[config.mk]
export PLATFORM = asap7
export DESIGN_NAME = udl_step_gen
export DESIGN_NICKNAME = d
export VERILOG_FILES = /design/src/rtl/udl_step_gen.sv
export SDC_FILE = /design/constraint.sdc
export NUM_CORES = 1
export LEC_CHECK = 0
export BUFFER_PORTS_ARGS = -buffer_cell BUFx2_ASAP7_75t_R
export CORE_UTILIZATION = 51
export CORNER = TC
export DETAILED_ROUTE_END_ITERATION = 12
export PLACE_DENSITY = 0.86
export SYNTH_ARGS = -nofsm -noshare
export SYNTH_HDL_FRONTEND = slang
export SYNTH_SLANG_ARGS = --single-unit
[constraint.sdc]
# times in ps, capacitances in fF
create_clock -name CLK -period 220 [get_ports CLK]
set_input_delay 0 -clock CLK [delete_from_list [all_inputs] [get_ports CLK]]
set_output_delay 0 -clock CLK [all_outputs]
set_load 5 [all_outputs]
[src/rtl/udl_step_gen.sv]
// Steps an external up/down counter towards a latched target with paced CE/UP pulses and pulses DONE on arrival.
// First CE two cycles after START; one step every DIV+3 cycles; ABORT wins over everything and returns to IDLE.
module udl_step_gen #(
    parameter int Width = 4,
    parameter int DIV_W = 8,
    parameter int TMR   = 0
) (
    input  logic             CLK,
    input  logic             RST,
    input  logic             START,
    input  logic             ABORT,
    input  logic [Width-1:0] TGT,
    input  logic [Width-1:0] CUR,
    input  logic [DIV_W-1:0] DIV,
    output logic             CE,
    output logic             UP,
    output logic             BUSY,
    output logic             DONE,
    output logic [Width-1:0] STEP_CNT
);
    typedef enum logic [2:0] {
        S_IDLE = 3'd0,
        S_CMP  = 3'd1,
        S_STEP = 3'd2,
        S_WAIT = 3'd3,
        S_FIN  = 3'd4
    } state_t;

    localparam int NC = (TMR != 0) ? 3 : 1;
    localparam int SW = 3 + Width + 1 + DIV_W + Width;

    logic [SW-1:0]    cp_vec [NC];
    logic [SW-1:0]    vote;
    logic [2:0]       state_raw;
    state_t           state_v, state_d;
    logic [Width-1:0] tgt_v, tgt_d;
    logic             dir_v, dir_d;
    logic [DIV_W-1:0] wait_v, wait_d;
    logic [Width-1:0] cnt_v, cnt_d;

    // Every copy loads the same next value, computed from the voted state.
    for (genvar c = 0; c < NC; c++) begin : g_cp
        logic [2:0]       state_q;
        logic [Width-1:0] tgt_q;
        logic             dir_q;
        logic [DIV_W-1:0] wait_q;
        logic [Width-1:0] cnt_q;

        always_ff @(posedge CLK or posedge RST) begin
            if (RST) begin
                state_q <= S_IDLE;
                tgt_q   <= '0;
                dir_q   <= 1'b0;
                wait_q  <= '0;
                cnt_q   <= '0;
            end else begin
                state_q <= state_d;
                tgt_q   <= tgt_d;
                dir_q   <= dir_d;
                wait_q  <= wait_d;
                cnt_q   <= cnt_d;
            end
        end

        assign cp_vec[c] = {state_q, tgt_q, dir_q, wait_q, cnt_q};
    end

    if (TMR != 0) begin : g_vote
        assign vote = (cp_vec[0] & cp_vec[1]) | (cp_vec[0] & cp_vec[2]) | (cp_vec[1] & cp_vec[2]);
    end else begin : g_single
        assign vote = cp_vec[0];
    end

    assign {state_raw, tgt_v, dir_v, wait_v, cnt_v} = vote;
    assign state_v = state_t'(state_raw);

    always_comb begin
        state_d = state_v;
        tgt_d   = tgt_v;
        dir_d   = dir_v;
        wait_d  = wait_v;
        cnt_d   = cnt_v;
        case (state_v)
            S_IDLE: begin
                if (START && !ABORT) begin
                    tgt_d   = TGT;
                    cnt_d   = '0;
                    state_d = S_CMP;
                end
            end
            S_CMP: begin
                if (CUR == tgt_v) begin
                    state_d = S_FIN;
                end else begin
                    dir_d   = (tgt_v > CUR);
                    state_d = S_STEP;
                end
            end
            S_STEP: begin
                wait_d  = DIV;
                if (cnt_v != '1) begin
                    cnt_d = cnt_v + 1'b1;
                end
                state_d = S_WAIT;
            end
            S_WAIT: begin
                if (wait_v == '0) begin
                    state_d = S_CMP;
                end else begin
                    wait_d = wait_v - 1'b1;
                end
            end
            S_FIN:   state_d = S_IDLE;
            default: state_d = S_IDLE;
        endcase
        // The step issued in an aborted STEP cycle still counts; only the state is cut short.
        if (ABORT && state_v != S_IDLE) begin
            state_d = S_IDLE;
        end
    end

    assign CE       = (state_v == S_STEP);
    assign UP       = dir_v;
    assign BUSY     = (state_v != S_IDLE);
    assign DONE     = (state_v == S_FIN);
    assign STEP_CNT = cnt_v;

endmodule

==> results of run 1 <==
cells in the mapped netlist (4+ instances only):
cell type	instances	area, µm²
OA21x2	9	0.9185
AND3x1	8	0.6998
OR3x1	7	0.6124
XNOR2x2	5	0.8019
INVx1	16	0.6998
AND2x2	4	0.3499
BUFx6f	4	0.5832
AOI21x1	4	0.4666
AND4x1	6	0.6124
OA211x2	6	0.6998
AO21x1	8	0.6998
NAND2x1	6	0.5249
DFFASRHQNx1	20	7.582
OAI21x1	5	0.5832
flip-flops by register name (all words and copies together), names as in the netlist:
| name | cells |
|---|---|
| STEP_CNT | 4 |
| g_cp.state_q | 3 |
| UP | 1 |
| g_cp.wait_q | 8 |
| g_cp.tgt_q | 4 |
path summary, 6_finish.rpt:
check	startpoint	to	slack, ps
min in group asynchronous	RST	g_cp[0].wait_q[6]	7
worst min register to register	UP	UP	69
max in group asynchronous	RST	STEP_CNT[0]	182
worst max-delay path	g_cp[0].state_q[0]	g_cp[0].wait_q[2]	-17
worst max register to register	g_cp[0].state_q[0]	g_cp[0].wait_q[2]	-17
worst min-delay path	TGT[1]	g_cp[0].tgt_q[1]	2
cell type report:
type	instances	area (µm²)	share of cell area (%)
tap	44	1.283	4.143
multi-input combinational	95	11.14	35.97
tie	20	0.8748	2.825
inverter	18	0.9477	3.060
sequential	20	7.582	24.48
timing repair buffer	101	8.748	28.25
clock buffer	4	0.3937	1.271
through the flow:
step | util (%) | instance area (µm²) | hold slack, ps | TNS, ps | worst slack [ps]
4_1_cts | 80.04 | 29.52 | 0.6376 | -64.19 | -12.53
2_1_floorplan | - | 21.04 | 6.744 | -97.06 | -11.43
6_report | 83.95 | 30.97 | 2.016 | -161.8 | -17.28
3_5_place_dp | 69.09 | 25.49 | 27.35 | -37.36 | -12.76
5_1_grt | 83.95 | 30.97 | 0.7684 | -253.9 | -23.05
3_3_place_gp | 69.09 | 25.49 | 25.58 | -5.874 | -4.552
cell families after synthesis:
| group | share of synthesized area (%) |
|---|---|
| other | 0.2172 |
| XOR/XNOR | 3.983 |
| flip-flops | 37.65 |
| buffers and inverters | 9.269 |
| AO/OA/AOI/OAI | 23.68 |
| AND/OR/NAND/NOR | 25.20 |
power by group through the flow:
stage	logic, mW	registers [mW]	clock network [mW]
after detailed placement	0.310	0.197	0
after floorplan	0.232	0.197	0
after global placement	0.304	0.194	0
after CTS	0.351	0.192	0.0630
final	0.390	0.193	0.0640
after global routing	0.401	0.195	0.0665
layer usage:
| metal | vias to the layer above | GRT usage (%) | part of all wire [%] |
|---|---|---|---|
| M6 | 0 | 0 | 0 |
| M7 | - | 0 | 0 |
| M1 | 719 | - | - |
| M3 | 210 | 22.69 | 52 |
| M4 | 25 | 2.681 | 13 |
| M5 | 0 | 3.834 | 3.8 |
| M2 | 1096 | 21.85 | 31 |
critical path, stage by stage (launching register included):
cell	delay, ps
DFFASRHQNx1	72
BUFx6f	27
BUFx6f	20
OR5x1	43
OA211x2	42
OAI22x1	15
timing repair:
action / CTS / global route
hold endpoints to repair: 34 / 2
pin swaps: 12 / 11
hold buffers: 25 / 2
gates resized for setup: 9 / 17
gates cloned: 0 / 1
endpoints found under the setup margin: 12 / 20
setup buffers: 17 / 6
==> impl_metrics.yaml, run 1 <==
outcome:
  status: "finished, violations left"
  failing_checks: "negative setup slack"
grt:
  global_route.overflow_total: 0
  grt_start_max_net_pins: 21
  via_count_of_the_first_global_routing_pass: 1886
  gr_usage_total_pct: 10.52
  first_pass_grt_wire_length_um: 900
worst_setup_path:
  crit_path_start_kind: "register"
  critPathMaxFanout: 6
  worst_r2r_path_depth: 5
  crit_required_ps: 249
  setup.worst_path.end_class: "register"
  worstSetupPathType: "reg2reg"
  worst_ep_arrival_time_ps: 267
detailed_routing:
  viasPerCell: 6.788
  wl_per_cell_um: 2.030
  route.vias.total: 2050
  drtAntennaViolNets: 0
  initialDrtViolationCount: 41
  wirelength_m2_um: 191
  route.m3.wl_um: 318
  m4_length_um: 79
  drt_pre_antenna_iters: 4
  detail_route.drc_violations: 0
  wirelength_um: 613
timing:
  timing.max_slew.rel_slack_pct: 45.62
  timing.final.max_slew_violations: 0
  finalSetupViolCount: 16
  worst_slack_ps: -17.28
  period_share_pct: 107.9
  fmaxAchievable_mhz: 4214
  rsz_0062_raised_after_global_routing: "true"
  hold_violations: 0
  skew_ps: 3.664
  max_slew.worst_pin.slew_ps: 174.0
  final_period_minus_worst_setup_slack_ps: 237.3
cells_and_area:
  post_synthesis_to_final_layout_area_growth_pct: 53.80
  fill_cell_instance_count_of_the_final_layout: 139
  layout_common_cells: "55 x BUFx2, 37 x BUFx3, 20 x DFFASRHQNx1, 20 x TIEHIx1, 14 x INVx1"
  fin_nets: 279
  antenna-diode-count: 0
  fin_cells: 302
  most_common_cell_after_layout_fill_and_taps_aside: "BUFx2"
  post_route_cells_drive_above_1_share_pct: 57.75
clocking:
  numCtsBuffers: 3
  ctsLongestPathBuffers: 2
  htreeDepth: 1
  clock_latency_on_the_worst_skew_pair_ps: 47
  clock-root-buffer: "BUFx2"
  tritoncts: "done"
  cts.sinks: 20
  clk_pin_slew_worst_paths_ps: 36
synthesis:
  synth_ff_type: "DFFASRHQNx1"
  synthDistinctLibCells: 33
  mappedNetlistArea_um2: 20.14
  synth-seq-area-share_pct: 37.65
  postSynth.asyncResetShare_pct: 100.0
  synthesized_instance_count: 143
  ys_warn_count: 1
  postSynthRegisterBits: 20
  postSynthAreaPerCell_um2: 0.1408
pwr:
  share_seq_of_total_power_pct: 29.9
  finalPower_mw: 0.6476
  vdd_drop_max_mv: 7.446
  power_density_nw_per_um2: 20910
  pwr-share-clk_pct: 9.9
  p_comb_share_pct: 60.3
  leakage_nw: 26.25
  intPower_mw: 0.3927
  p_switching_mw: 0.2549
  netSwitchingFraction_pct: 39.36
floorplan:
  boundary_pin_count: 28
  cell_rows: 22
  floorplan.die.height_um: 8.283
  initial_utilization_pct: 54.59
  dieArea_um2: 68.61
  die_w_um: 8.283
  design.core.area_um2: 36.89
run:
  drv_cap: 0
placed_design:
  port_buffers: 27
  placedCellCount: 247
  place.gp.congestion: 0.5112
  hpwl_um: 348.1
worst_hold_path:
  worst_hold_path_type: "in2reg"
  min_delay_path_depth: 4
(Power assumes the default switching activity.)
==> run 2: changes to the inputs <==
--- a/config.mk
+++ b/config.mk
@@ -5,11 +5,13 @@
 export SDC_FILE = /design/constraint.sdc
 export NUM_CORES = 1
 export LEC_CHECK = 0
+export ABC_CLOCK_PERIOD_IN_PS = 220
 export BUFFER_PORTS_ARGS = -buffer_cell BUFx2_ASAP7_75t_R
 export CORE_UTILIZATION = 51
 export CORNER = TC
 export DETAILED_ROUTE_END_ITERATION = 12
-export PLACE_DENSITY = 0.86
+export PLACE_DENSITY = 0.78
+export SETUP_SLACK_MARGIN = 30.0
 export SYNTH_ARGS = -nofsm -noshare
 export SYNTH_HDL_FRONTEND = slang
 export SYNTH_SLANG_ARGS = --single-unit
==> run 2 against run 1 <==
The flow still finishes with violations (negative setup slack). Sequential share of layout area down 0.91 points. Register-to-register slack better by 3 ps. Worst setup slack better by 2.8 ps. Global-route usage up 0.13 points. Final cell count up 3.3%. Sequential power about the same. Clock skew up 1.7 ps. Worst hold slack worse by 0.72 ps. Via count up 2.1%. Largest cell class unchanged. Highest routed layer unchanged.
==> impl_metrics.yaml, run 2 (synthesis gave the netlist of run 1 again) <==
clocking:
  numCtsBuffers: 3
  htreeDepth: 1
  clk_pin_slew_worst_paths_ps: 38
  clock-root-buffer: "BUFx2"
  cts.sinks: 20
  clock_latency_on_the_worst_skew_pair_ps: 48
  tritoncts: "done"
  ctsLongestPathBuffers: 2
detailed_routing:
  drtAntennaViolNets: 0
  wirelength_um: 657
  detail_route.drc_violations: 0
  route.vias.total: 2094
  wl_per_cell_um: 2.106
  viasPerCell: 6.712
  initialDrtViolationCount: 31
  drt_pre_antenna_iters: 4
cells_and_area:
  max_ffs_per_register: 8
  fill_cell_instance_count_of_the_final_layout: 135
  antenna-diode-count: 0
  sequential_cell_area_um2: 7.582
  total_area_of_multi_input_combinational_cells_um2: 11.15
  post_route_cells_drive_above_1_share_pct: 59.70
  most_common_cell_after_layout_fill_and_taps_aside: "BUFx2"
  final_area_um2: 32.16
  largest-register: "g_cp.wait_q"
  fin_nets: 289
  layout_common_cells: "54 x BUFx2, 44 x BUFx3, 20 x DFFASRHQNx1, 20 x TIEHIx1, 14 x INVx1"
  post_synthesis_to_final_layout_area_growth_pct: 59.74
worst_setup_path:
  worst_ep_arrival_time_ps: 266
  worstSetupPathType: "reg2reg"
  crit_path_start_kind: "register"
  worst_path_dominant_cell_family: "simple AND/OR/NAND/NOR gates"
  cp_num_buf_inv: 0
  critPathMaxFanout: 6
  crit_top_cell: "AND5x2"
  ordered_list_of_cells_on_the_worst_path: "AND5x2 > AND5x2 > OR2x6 > OA21x2"
  setup.worst_path.end_class: "register"
  critPathSlowestCell: "DFFASRHQNx1"
  cpPeakStageDelay_ps: 72
  crit_required_ps: 252
placed_design:
  place.gp.congestion: 0.5143
  detailed_place.area_um2: 26.20
  port_buffers: 27
  dpl_worst_slack_ps: -11.52
  hpwl_um: 360
timing:
  final_period_minus_worst_setup_slack_ps: 234.4
  timing.max_slew.rel_slack_pct: 45.54
  timing.hold.ws_ps: 1.299
  timing.final.max_slew_violations: 0
  rsz_0062_raised_after_global_routing: "true"
  skew_ps: 5.394
  period_share_pct: 106.6
  worst_slack_ps: -14.44
  fmaxAchievable_mhz: 4265
  finalSetupViolCount: 19
  max_slew.worst_pin.slew_ps: 174.3
  hold_violations: 0
grt:
  first_pass_grt_wire_length_um: 911
  global_route.overflow_total: 0
  via_count_of_the_first_global_routing_pass: 1886
  gr_usage_total_pct: 10.65
  grt_start_max_net_pins: 21
floorplan:
  floorplan.die.height_um: 8.283
  dieArea_um2: 68.61
  die_w_um: 8.283
  initial_utilization_pct: 54.59
  cell_rows: 22
  boundary_pin_count: 28
  design.core.area_um2: 36.89
pwr:
  leakage_nw: 28.63
  vdd_drop_max_mv: 6.370
  finalPower_mw: 0.6737
  power_density_nw_per_um2: 20950
outcome:
  failing_checks: "negative setup slack"
  status: "finished, violations left"
worst_hold_path:
  worst_hold_path_type: "in2reg"
run:
  drv_cap: 0
[run 2: stage by stage]
stage / setup TNS [ps] / instances / util (%)
floorplan: -91.70 / 162 / -
global placement: -6.841 / 253 / 71.03
detailed placement: -43.90 / 253 / 71.03
CTS: -54.31 / 298 / 82.49
global route: -209.5 / 312 / 87.19
finish: -139.8 / 312 / 87.19
[run 2: per-layer routing]
metal / track usage, % / up-vias / wire, µm
M7: 0 / - / 0
M6: 0 / 0 / 0
M5: 2.620 / 0 / 41
M4: 2.803 / 39 / 85
M3: 24.06 / 209 / 340
M2: 21.75 / 1107 / 189
M1: - / 739 / -
[run 2: timing repair]
item	4_1_cts	5_1_grt
cloned	0	1
pin swaps	19	11
hold buffers	24	3
hold endpoints to repair	34	3
setup endpoints to repair	21	25
gates resized for setup	16	14
setup buffers	17	10
[run 2: worst paths after layout]
kind	startpoint	endpoint	slack, ps	cells past startpoint
min	TGT[2]	g_cp[0].tgt_q[2]	1	4
max reg2reg	g_cp[0].wait_q[4]	g_cp[0].wait_q[0]	-14	4
max in group asynchronous	RST	g_cp[0].state_q[0]	181	3
min in group asynchronous	RST	UP	4	3
max	g_cp[0].wait_q[4]	g_cp[0].wait_q[0]	-14	4
min reg2reg	UP	UP	68	2
[run 2: where the power goes]
part / switching (mW) / total (mW) / internal, mW
Combinational: 0.193 / 0.420 / 0.226
Clock: 0.0349 / 0.0642 / 0.0293
Sequential: 0.0355 / 0.190 / 0.154
Total: 0.263 / 0.674 / 0.410
[run 2: final cells by class]
type / instances / share of cell area [%]
repair inverters: 1 / 0.2720
flip-flops and latches: 20 / 23.57
inverters: 18 / 2.947
tie cells: 20 / 2.720
well taps: 44 / 3.989
clock buffers: 4 / 1.224
repair buffers: 110 / 30.60
multi-input cells: 95 / 34.68
[run 2: tightest hold or removal path: stages]
cell	delay, ps
BUFx2	15
BUFx2	17
BUFx2	17
OA21x2	23
==> run 3: changes to the inputs <==
--- a/config.mk
+++ b/config.mk
@@ -10,7 +10,8 @@
 export CORE_UTILIZATION = 51
 export CORNER = TC
 export DETAILED_ROUTE_END_ITERATION = 12
-export PLACE_DENSITY = 0.78
+export PLACE_DENSITY_LB_ADDON = 0.15
+export RECOVER_POWER = 100
 export SETUP_SLACK_MARGIN = 30.0
 export SYNTH_ARGS = -nofsm -noshare
 export SYNTH_HDL_FRONTEND = slang
==> run 3 against run 2 <==
The run still ends with negative setup slack unresolved. Via count shrank 9.3%. Clock skew shrank 1.5 ps. Design area shrank 2.9%. Power shrank 4.2%.
==> impl_metrics.yaml, run 3 (synthesis gave the netlist of run 1 again) <==
detailed_routing:
  route.vias.total: 1900
  detail_route.drc_violations: 0
  drtAntennaViolNets: 0
  wl_per_cell_um: 1.760
  drt_pre_antenna_iters: 4
  wirelength_um: 528
  viasPerCell: 6.333
  initialDrtViolationCount: 50
clocking:
  cts.sinks: 20
  numCtsBuffers: 3
  tritoncts: "done"
  htreeDepth: 1
  clock-root-buffer: "BUFx2"
  ctsLongestPathBuffers: 2
  clk_pin_slew_worst_paths_ps: 36
  clock_latency_on_the_worst_skew_pair_ps: 47
timing:
  skew_ps: 3.943
  worst_slack_ps: -13.32
  finalSetupViolCount: 17
  rsz_0062_raised_after_global_routing: "true"
  period_share_pct: 106.1
  timing.max_slew.rel_slack_pct: 45.34
  hold_violations: 0
  timing.final.max_slew_violations: 0
  fmaxAchievable_mhz: 4286
  final_period_minus_worst_setup_slack_ps: 233.3
  timing.hold.ws_ps: 2.802
  max_slew.worst_pin.slew_ps: 174.9
grt:
  gr_usage_total_pct: 9.551
  via_count_of_the_first_global_routing_pass: 1878
  global_route.overflow_total: 0
  grt_start_max_net_pins: 21
  first_pass_grt_wire_length_um: 837
run:
  drv_cap: 0
floorplan:
  design.core.area_um2: 36.89
  initial_utilization_pct: 54.59
  floorplan.die.height_um: 8.283
  cell_rows: 22
  die_w_um: 8.283
  boundary_pin_count: 28
  dieArea_um2: 68.61
placed_design:
  detailed_place.area_um2: 26.11
  hpwl_um: 340.4
  port_buffers: 27
  dpl_worst_slack_ps: -11.87
  place.gp.congestion: 0.5406
  placedCellCount: 252
cells_and_area:
  layout_common_cells: "54 x BUFx2, 34 x BUFx3, 20 x DFFASRHQNx1, 20 x TIEHIx1, 15 x INVx1"
  post_route_cells_drive_above_1_share_pct: 56.64
  fill_cell_instance_count_of_the_final_layout: 156
  largest-register: "g_cp.wait_q"
  most_common_cell_after_layout_fill_and_taps_aside: "BUFx2"
  total_area_of_multi_input_combinational_cells_um2: 11.08
  fin_nets: 277
  fin_cells: 300
  antenna-diode-count: 0
  post_synthesis_to_final_layout_area_growth_pct: 55.11
  max_ffs_per_register: 8
  postLayoutCoreUtil_pct: 84.66
  sequential_cell_area_um2: 7.582
  final_area_um2: 31.23
worst_setup_path:
  critPathMaxFanout: 6
  worstReg2RegEnd: "g_cp[0].wait_q[0]"
  critPathLaunch: "g_cp[0].wait_q[1]"
  crit_path_start_kind: "register"
  crit_required_ps: 255
  worst_r2r_path_depth: 4
  timing.reg2reg.setup_slack_ps: -13
  setup.worst_path.end_class: "register"
  setup.worst_path.end: "g_cp[0].wait_q[0]"
  worst_ep_arrival_time_ps: 269
  worstSetupPathType: "reg2reg"
  start_of_the_worst_register_to_register_path: "g_cp[0].wait_q[1]"
outcome:
  status: "finished, violations left"
  failing_checks: "negative setup slack"
pwr:
  leakage_nw: 27.12
  vdd_drop_max_mv: 7.218
  power_density_nw_per_um2: 20660
worst_hold_path:
  worst_hold_path_type: "in2reg"
## run 3: power by group
group / switching, mW / leakage, nW / internal, mW / total, mW
Sequential: 0.0333 / 3.41 / 0.154 / 0.188
Combinational: 0.180 / 23.3 / 0.213 / 0.394
Clock: 0.0342 / 0.443 / 0.0293 / 0.0636
Total: 0.248 / 27.1 / 0.397 / 0.645
## run 3: how the worst min path moves through the flow
stage,from,endpoint,slack [ps],depth (start not counted)
after CTS,TGT[0],g_cp[0].tgt_q[0],0.7,4
after global routing,TGT[0],g_cp[0].tgt_q[0],2,4
final,TGT[2],g_cp[0].tgt_q[2],3,4
after detailed placement,TGT[3],g_cp[0].tgt_q[3],27,2
after floorplan,DIV[5],g_cp[0].wait_q[5],7,2
after global placement,DIV[5],g_cp[0].wait_q[5],26,3
## run 3: critical path, cell delays in order (launching register included)
cell	delay, ps
DFFASRHQNx1	77
AND5x2	53
AND5x2	43
OR2x6	26
OA21x2	22
## run 3: timing repair
action / in CTS / in global routing
hold endpoints to repair: 34 / 0
pin swaps: 13 / 9
endpoints found under the setup margin: 22 / 23
resized for setup: 17 / 13
setup buffers: 13 / 6
hold buffers: 25 / 0
## run 3: area by class of cell
type | count | area share [%]
Multi-Input combinational cell | 95 | 35.48
Timing Repair Buffer | 99 | 29.08
Tap cell | 44 | 4.108
Sequential cell | 20 | 24.28
Clock buffer | 4 | 1.261
Inverter | 18 | 2.988
Tie cell | 20 | 2.801
## run 3: stage by stage
step | power [mW] | setup TNS [ps]
after global routing | 0.6627 | -203.1
after global placement | 0.5061 | -13.24
after detailed placement | 0.5127 | -39.48
after CTS | 0.6178 | -112.5
after floorplan | 0.4313 | -91.70
final | 0.6452 | -135.2
## run 3: metal layers
metal  vias to the layer above  global-route usage (%)  share of wire [%]  wire length, µm
M1                         715                       -                  -                -
M2                        1032                   17.86                 31              165
M3                         135                   22.98                 56              296
M4                          18                   2.681                9.8               52
M5                           0                   2.173                2.7               14
M6                           0                       0                  0                0
M7                           -                       0                  0                0
